--- src/rtl/layer_input_serializer.sv ---
// -----------------------------------------------------------------------------
// layer_input_serializer
//
// Takes a whole parallel activation vector from the host or previous stage.
// Sends it out one word per clock on x, in a framing that a layer instance can
// consume directly:
//   - sof/eof mark the first and last word of each frame.
//   - idx is the element index.
//   - GAP idle cycles follow each frame so the layer can store and clear.
//
// Storage:
//   - active  : shift register holding the frame currently being sent.
//   - pending : one-entry buffer (with pend_full) holding the next vector.
//
// Ports:
//   clk       clock; all state changes on the rising edge
//   rst       asynchronous reset, active-high
//   in_valid  producer has a vector on in_data
//   in_ready  block can accept a vector this cycle (registered)
//   in_data   packed vector, element i at [i*BIT_SIZE +: BIT_SIZE]
//   x         serial word, 0 when x_valid=0
//   x_valid   x carries a vector element this cycle
//   idx       index of the element on x, 0 when x_valid=0
//   sof       first element of a frame is on x
//   eof       last element of a frame is on x
//   busy      a frame or gap is in progress, or a vector is pending
//
// Handshake (valid/ready):
//   - A vector transfers on a rising edge where in_valid && in_ready.
//   - in_data is sampled only on that edge.
//   - in_ready is a register equal to !pend_full as it will be after the edge.
//     It therefore never depends combinationally on in_valid.
//   - A producer holding in_valid high while in_ready=0 has no effect.
// -----------------------------------------------------------------------------
module layer_input_serializer #(
  parameter int IN_SIZE  = 3,
  parameter int BIT_SIZE = 1,
  parameter int GAP      = 2
) (
  input  logic                                              clk,
  input  logic                                              rst,
  input  logic                                              in_valid,
  output logic                                              in_ready,
  input  logic [IN_SIZE*BIT_SIZE-1:0]                       in_data,
  output logic [BIT_SIZE-1:0]                               x,
  output logic                                              x_valid,
  output logic [((IN_SIZE > 1) ? $clog2(IN_SIZE) : 1)-1:0]  idx,
  output logic                                              sof,
  output logic                                              eof,
  output logic                                              busy
);

  localparam int IW = (IN_SIZE > 1) ? $clog2(IN_SIZE) : 1;
  localparam int GW = (GAP > 1) ? $clog2(GAP) : 1;
  localparam int VW = IN_SIZE * BIT_SIZE;

  localparam logic [IW-1:0] LAST_IDX = IW'(IN_SIZE - 1);
  localparam logic [GW-1:0] GAP_LAST = GW'((GAP > 0) ? GAP - 1 : 0);

  typedef enum logic [1:0] {
    ST_IDLE = 2'd0,
    ST_SEND = 2'd1,
    ST_GAP  = 2'd2
  } state_t;

  state_t          state, state_n;
  logic [VW-1:0]   active, active_n;
  logic [VW-1:0]   pending, pending_n;
  logic            pend_full, pend_full_n;
  logic [IW-1:0]   idx_q, idx_n;
  logic [GW-1:0]   gap_cnt, gap_n;
  logic            xfer;
  logic            advance;  // active becomes free on this edge

  assign xfer = in_valid && in_ready;

  always_ff @(posedge clk or posedge rst) begin
    if (rst) begin
      state     <= ST_IDLE;
      active    <= '0;
      pending   <= '0;
      pend_full <= 1'b0;
      idx_q     <= '0;
      gap_cnt   <= '0;
      in_ready  <= 1'b0;
    end else begin
      state     <= state_n;
      active    <= active_n;
      pending   <= pending_n;
      pend_full <= pend_full_n;
      idx_q     <= idx_n;
      gap_cnt   <= gap_n;
      in_ready  <= !pend_full_n;
    end
  end

  always_comb begin
    state_n     = state;
    active_n    = active;
    pending_n   = pending;
    pend_full_n = pend_full;
    idx_n       = idx_q;
    gap_n       = gap_cnt;
    advance     = 1'b0;

    case (state)
      ST_IDLE: begin
        if (xfer) begin
          active_n = in_data;
          idx_n    = '0;
          state_n  = ST_SEND;
        end
      end

      ST_SEND: begin
        active_n = active >> BIT_SIZE;
        idx_n    = idx_q + IW'(1);
        if (idx_q == LAST_IDX) begin
          idx_n = '0;
          if (GAP > 0) begin
            state_n = ST_GAP;
            gap_n   = '0;
            if (xfer) begin
              pending_n   = in_data;
              pend_full_n = 1'b1;
            end
          end else begin
            advance = 1'b1;
          end
        end else if (xfer) begin
          pending_n   = in_data;
          pend_full_n = 1'b1;
        end
      end

      ST_GAP: begin
        gap_n = gap_cnt + GW'(1);
        if (gap_cnt == GAP_LAST) begin
          advance = 1'b1;
        end else if (xfer) begin
          pending_n   = in_data;
          pend_full_n = 1'b1;
        end
      end

      default: begin
        state_n = ST_IDLE;
      end
    endcase

    // The active register is free. The pending vector goes first. Otherwise a
    // vector arriving on this very edge goes straight to active, so no cycle
    // is lost. (pend_full=1 implies in_ready=0, so both cannot happen.)
    if (advance) begin
      idx_n = '0;
      if (pend_full) begin
        active_n    = pending;
        pend_full_n = 1'b0;
        state_n     = ST_SEND;
      end else if (xfer) begin
        active_n = in_data;
        state_n  = ST_SEND;
      end else begin
        state_n = ST_IDLE;
      end
    end
  end

  assign x_valid = (state == ST_SEND);
  assign x       = x_valid ? active[BIT_SIZE-1:0] : '0;
  assign idx     = x_valid ? idx_q : '0;
  assign sof     = x_valid && (idx_q == '0);
  assign eof     = x_valid && (idx_q == LAST_IDX);
  assign busy    = (state != ST_IDLE) || pend_full;

endmodule

--- config.mk ---
export PLATFORM = ihp-sg13g2
export DESIGN_NAME = layer_input_serializer
export DESIGN_NICKNAME = d
export VERILOG_FILES = /design/src/rtl/layer_input_serializer.sv
export SDC_FILE = /design/constraint.sdc
export NUM_CORES = 1
export LEC_CHECK = 0
export BUFFER_PORTS_ARGS = -buffer_cell sg13g2_buf_2
export CORE_AREA = 20 20 83 86
export DETAILED_ROUTE_END_ITERATION = 12
export DIE_AREA = 0 0 103 106
export PLACE_DENSITY = 0.54
export SYNTH_ARGS = -nofsm -noshare
export SYNTH_HDL_FRONTEND = slang
export SYNTH_SLANG_ARGS = --single-unit
--- constraint.sdc ---
create_clock -name clk -period 1.2 [get_ports clk]
set_input_delay 0.18 -clock clk [delete_from_list [all_inputs] [get_ports clk]]
set_output_delay 0.18 -clock clk [all_outputs]
set_load 0.03 [all_outputs]
Word-level counts from Yosys, hierarchy flattened:

Index checks and enable logic that the tools add are counted.

* bits in registers: 13
* input port bits: 6
* output and inout port bits: 8
* word-level logic and storage cells: 60

* add/sub/neg operators: 2
* equality and inequality tests: 8
* mux-type cells: 29
* reductions and logical operators: 14

Operator list (number)
* two-way mux 3 bit: 6
* two-way mux 2 bit: 7
* one-hot mux 3 bit (2 select lines): 2
* two-way mux 1 bit: 10
* one-hot mux 2 bit (3 select lines): 1
* AND reduction 2 bit: 3
* equality test 2 bit, second input constant: 2
* logical NOT 2 bit: 2
* != test 2 bit, second input constant: 2
* one-hot mux 1 bit (2 select lines): 2
* one-hot mux 2 bit (2 select lines): 1
* nonzero test 2 bit: 2
* logical AND 1 bit: 3
* != test 3 x 1 -> 1 bit, second input constant: 1
* != test 3 bit, second input constant: 1
* AND reduction 3 bit: 1
* nonzero test 3 bit: 1
* adder 2 x 1 -> 2 bit, second input constant: 1
* equality test 2 x 1 -> 1 bit, second input constant: 1
* != test 2 x 1 -> 1 bit, second input constant: 1
* adder 1 bit, second input constant: 1
* logical NOT 1 bit: 1
* logical OR 1 bit: 1

Longest topological paths before layout:

Gate-level depths: netlist of the first run.

* word-level depth: 7
* mapped depth: 5
* mapped depth without buffers: 5

Worst setup path after synthesis of the first run:

OpenSTA, ideal clock, no wires.

* path type: register -> register
* start point: reg state[0]
* end point: reg idx_q[0]
* setup time: 0.122 ns
* arrival time: 0.864 ns
* data required time: 1.078 ns
* setup slack: 0.214 ns
* stages on the path, launching flop included: 4
* path buffers: 0
* period minus slack after synthesis: 0.986 ns
* cells stage by stage: dfrbpq_1 > nand2_1 > nor3_1 > a21o_1

* longest elaborated chain between the ends: 4
* elaborated cells between the ends (all ways): 9
* those cells by class: eq/ne: 3; mux: 3; reduce/logical: 3

Ends and longest elaborated chain
* from (decl): line 66 `state_t state, state_n;`
* from (signal assigned): line 87 `state <= state_n;`
* equality test 2 bit: line 106 `case (state)`
* two-way mux 1 bit: line 106
* != test 3 bit (no source line) or nonzero test 3 bit (tied branches)
* AND reduction 2 bit (no source line)
* to (signal assigned): line 91 `idx_q <= idx_n;`
* to (decl): line 70 `logic [IW-1:0] idx_q, idx_n;`

Several ways; a longest one is shown, not always the timed one.
A chain may end at the register's enable or synchronous reset.

Worst setup path in the final report of the first run:

* start point: reg state[0]
* end point: out eof

* longest elaborated chain between the ends: 2

Ends and longest elaborated chain
* equality test 2 x 1 -> 1 bit: line 169 `assign x_valid = (state == ST_SEND);`
* logical AND 1 bit: line 173 `assign eof = x_valid && (idx_q == LAST_IDX);`
* to (decl): line 49 `output logic eof,`

Every way passes these cells.

==> results.json, run 1 <==
{
  "status": "finished clean",
  "clkSinkCount": 13,
  "cp.arrival_ns": 0.91,
  "fill_cells": 257,
  "dieArea_um2": 10900,
  "antennaDiodeCount": 0,
  "hp-class": "primary input to flip-flop",
  "synthCells": 74,
  "hold_viol": 0,
  "synth-seq-cells": 13,
  "post-dp-hpwl_um": 1800,
  "most-common-layout-cells": "buf_2, dfrbpq_1, inv_1, o21ai_1, a22oi_1",
  "drt_wl_total_um": 2190,
  "coreArea_um2": 3770,
  "required_ns": 1.02,
  "synth.cell_area_um2": 1260,
  "fp.dieH_um": 106,
  "slew_headroom": 0.911,
  "drc": 0,
  "start_kind": "flip-flop",
  "rsz0062_at_grt": "false",
  "critical_path.max_fanout": 8,
  "pre_cts_ws_ns": 0.192,
  "period_share": 0.905,
  "grt_pass1_wl_um": 3660,
  "powerDensity_nw_per_um2": 1230,
  "seq_area_frac_synth": 0.506,
  "ios": 14,
  "drv_cap": 0,
  "start_util": 0.334,
  "cts_root_buffer": "buf_2",
  "path_class": "flip-flop to output port",
  "yosys_warnings": 1,
  "dr.pass1.iters": 4,
  "clk_path_buf_depth": 2,
  "avgSynthCellArea_um2": 17.0,
  "grt_pass1_vias": 570,
  "numCtsBuffers": 3,
  "worst_clock_skew_ns": 0.00260,
  "drive_gt1_frac": 0.261,
  "fin_nets": 99,
  "dieWidth_um": 103,
  "antenna_found_initial": 0,
  "mostFrequentLayoutCell": "buf_2",
  "postCtsSetupBuffers": 0,
  "postRouteAntennaNets": 0,
  "nWellTaps": 0,
  "routedWlPerCell_um": 23.8,
  "drv_fanout": 0,
  "p_leak_uw": 0.152,
  "cts_htree_levels": 1,
  "endpoint_kind": "output port",
  "clk_latency_ns": 0.17,
  "grt_usage": 0.0313,
  "gp_congestion": 0.484,
  "area_growth_syn_to_layout_pct": 11.8,
  "clkSlewWorstSetupHoldPaths_ns": 0.07,
  "fin_tns_setup_ns": 0,
  "fin_ws_ns": 0.114,
  "cts_tree": "built",
  "fmax_mhz": 921,
  "tightestPinTransition_ns": 0.224,
  "vias": 556,
  "drt-initial-drc-count": 32,
  "synth_nets": 80,
  "ir_drop_v": 0.00545,
  "min_period_ns": 1.09,
  "synth_cell_types": 21,
  "fp-row-count": 16,
  "finalMaxSlewViolations": 0,
  "io_buffers": 13,
  "grt_max_degree": 9,
  "grt_overflow": 0,
  "setup_viol": 0,
  "final_util": 0.373,
  "viasPerCell": 6.04
}
layout make-up:
class | count | area (um^2) | share of cell area
Timing Repair Buffer | 15 | 134 | 0.0954
Clock inverter | 1 | 5.44 | 0.00387
Inverter | 6 | 34.5 | 0.0245
Sequential cell | 13 | 637 | 0.452
Multi-Input combinational cell | 54 | 570 | 0.405
Clock buffer | 3 | 27.2 | 0.0193
cells by family after synthesis:
| logic type | Yosys count | share of synthesized area |
|---|---|---|
| mux | 5 | 0.0721 |
| flops | 13 | 0.506 |
| compound gates | 17 | 0.137 |
| xor+xnor | 1 | 0.0115 |
| buf+inv | 7 | 0.0461 |
| simple gates | 31 | 0.228 |
registers in the layout (all words and copies together), names as in the netlist:
signal,count
pending,3
pend_full,1
idx_q,2
state,2
active,3
gap_cnt,1
in_ready,1
final timing paths:
check | endpoint | slack, ns | start | depth (start not counted)
max | eof | 0.11 | state[0] | 4
min | pending[1] | 0.20 | in_data[1] | 2
max reg2reg | pending[0] | 0.22 | state[1] | 5
min reg2reg | pending[2] | 0.33 | pending[2] | 1
max in group asynchronous | active[0] | 0.65 | rst | 3
min in group asynchronous | state[1] | 0.35 | rst | 2
metal layers:
metal | routed length (um) | track usage
Metal2 | 1140 | 0.0795
Metal3 | 989 | 0.0500
Metal4 | 56 | 0
Metal5 | 0 | 0
cell usage after synthesis (all sizes together):
library cell | count | area (um^2)
xnor2 | 1 | 14.5
dfrbpq | 13 | 637
mux2 | 5 | 90.7
nor2 | 5 | 36.3
a22oi | 6 | 65.1
inv | 6 | 34.5
and2 | 5 | 45.4
nand3b | 2 | 25.4
nand2 | 3 | 21.8
nor2b | 3 | 34.5
a21oi | 3 | 27.2
nor3 | 2 | 18.1
nand2b | 5 | 45.4
buf | 1 | 23.6
nand3 | 3 | 27.2
a21o | 2 | 25.4
or2 | 2 | 21.8
o21ai | 6 | 54.4
nand4 | 1 | 10.9
what timing repair did:
action / CTS / global route
endpoints found under the setup margin: 0 / 4
resized for setup: 0 / 2
hold buffers: 0 / 0
power by group:
group          total [uW]  internal, uW  switching [uW]
Sequential            961           848             113
Combinational         638           293             345
Clock                 139          52.8            86.5
per-stage QoR:
stage	instances	hold WS [ns]	instance area, um^2	total power [uW]
2_1_floorplan	74	0.291	1260	1450
3_3_place_gp	88	0.312	1370	1610
3_5_place_dp	88	0.311	1370	1620
4_1_cts	92	0.189	1400	1750
5_1_grt	92	0.180	1410	1850
6_report	92	0.199	1410	1740
critical path, stage by stage, from the launching register on:
cell,delay (ns)
dfrbpq_1,0.28
nand2_2,0.11
inv_2,0.09
and2_2,0.13
buf_2,0.12
(Power assumes the default switching activity.)
==> run 2: changes to the inputs <==
Clock period 1.2 ns to 1 ns, I/O delays scaled along.
==> run 2 against run 1 <==
Combinational power grew 43%. First-iteration DRC count grew 50%. Total power rose by 29%. Die area unchanged.
==> results.json, run 2 (synthesis results as in run 1) <==
{
  "critical_path.max_fanout": 6,
  "dp_cells": 89,
  "start_kind": "flip-flop",
  "metal4_usage": 0,
  "io_buffers": 13,
  "start_util": 0.334,
  "endpoint_kind": "output port",
  "final_cells": 99,
  "p_total_uw": 2240,
  "fp-row-count": 16,
  "coreArea_um2": 3770,
  "hold_buffers": 0,
  "path_class": "flip-flop to output port",
  "fin_nets": 106,
  "grt_max_degree": 9,
  "period_share": 0.982,
  "hold_viol": 0,
  "dr.pass1.iters": 4,
  "fp.dieH_um": 106,
  "drive_gt1_frac": 0.343,
  "whs_path_depth": 2,
  "r2r_cells": 5,
  "pre_cts_ws_ns": 0.00787,
  "dieWidth_um": 103,
  "hp-class": "primary input to flip-flop",
  "drt-initial-drc-count": 48,
  "drc": 0,
  "ios": 14,
  "gp_congestion": 0.481,
  "min_period_ns": 0.982,
  "status": "finished clean",
  "dieArea_um2": 10900,
  "mostFrequentLayoutCell": "buf_2",
  "clk_latency_ns": 0.17,
  "cts_htree_levels": 1,
  "drv_fanout": 0,
  "grt_overflow": 0,
  "cts_root_buffer": "buf_2",
  "grt_pass1_vias": 569,
  "ir_drop_v": 0.0101,
  "clkSlewWorstSetupHoldPaths_ns": 0.08,
  "clk_path_buf_depth": 2,
  "cp.arrival_ns": 0.83,
  "clkSinkCount": 13,
  "r2r_slack_ns": 0.06,
  "busiest_layer": "Metal2",
  "fin_ws_ns": 0.0183,
  "drv_cap": 0,
  "antenna_found_initial": 0,
  "drt_wl_total_um": 2310,
  "rr_startpoint": "state[1]",
  "finalMaxSlewViolations": 0,
  "cts_tree": "built",
  "post-dp-hpwl_um": 1800,
  "grt_util_metal3": 0.0497,
  "nWellTaps": 0,
  "rr_endpoint": "pending[1]",
  "grt_usage": 0.0314,
  "worst_clock_skew_ns": 0.00702,
  "setup_viol": 0,
  "viasPerCell": 5.79,
  "rsz0062_at_grt": "true",
  "tightestPinTransition_ns": 0.204,
  "grt_use_metal2": 0.0805,
  "vias": 573,
  "powerDensity_nw_per_um2": 1470,
  "required_ns": 0.85,
  "min_to": "pending[2]",
  "routedWlPerCell_um": 23.3,
  "antennaDiodeCount": 0,
  "hold_path_startpoint": "in_data[2]",
  "area_growth_syn_to_layout_pct": 21.0,
  "grt_pass1_wl_um": 3640,
  "fmax_mhz": 1020,
  "slew_headroom": 0.919,
  "p_leak_uw": 0.147,
  "numCtsBuffers": 3,
  "reg.largest.list": "active: 3 flops, pending: 3 flops",
  "postRouteAntennaNets": 0,
  "most-common-layout-cells": "buf_2, dfrbpq_1, o21ai_1, a22oi_1"
}
## run 2: changes by cell type in the layout (fill, tap and decap cells not counted)
cell,change
buf_2,+1
dfrbpq_2,+2
nor2_2,+1
nor2_1,-1
nor3_2,+1
inv_1,-1
nor3_1,-1
dfrbpq_1,-2
buf_8,+2
buf_4,+2
inv_2,+1
buf_1,+2
## run 2: metal layers
layer / vias to the layer above / wire length, um
Metal2: 241 / 1250
Metal4: 0 / 77
Metal3: 18 / 985
Metal5: - / 0
Metal1: 314 / -
## run 2: repair_timing
action | CTS | global route
pin swaps | 0 | 2
setup buffers | 1 | 5
gates resized for setup | 5 | 7
setup endpoints to repair | 5 | 10
## run 2: worst max-delay path, stage by stage, from the launching register on
cell and delay (ns):
dfrbpq_2 0.22, inv_2 0.05, nand2_2 0.06, buf_2 0.09
nor3_2 0.13, buf_8 0.11
## run 2: final cells by class
type	instances	area, um^2
clock buffer	3	27.2
fill	245	2250
inverter	6	36.3
timing repair buffer	22	234
multi-input combinational	54	581
clock inverter	1	5.44
sequential	13	640
## run 2: how the worst max path moves through the flow
stage	depth (start not counted)	endpoint	startpoint	slack [ns]
2_1_floorplan	3	idx_q[0]	state[0]	0.01
3_3_place_gp	4	pending[2]	state[0]	0.03
3_5_place_dp	4	pending[2]	state[0]	0.008
4_1_cts	5	sof	state[1]	-0.01
5_1_grt	5	sof	state[1]	-0.04
6_report	5	sof	state[1]	0.02
## run 2: power breakdown
part,total (uW),switching (uW),internal (uW)
sequential,1160,135,1020
clock,164,101,63.3
combinational,915,458,457
total,2240,694,1540
## run 2: through the flow
step	utilization	hold slack, ns	setup TNS, ns	area, um^2
finish	0.404	0.168	0	1520
global route	0.404	0.151	-0.0627	1520
CTS	0.385	0.156	-0.0114	1450
detailed placement	0.369	0.315	0	1390
global placement	0.369	0.308	0	1390
floorplan	-	0.278	0	1260
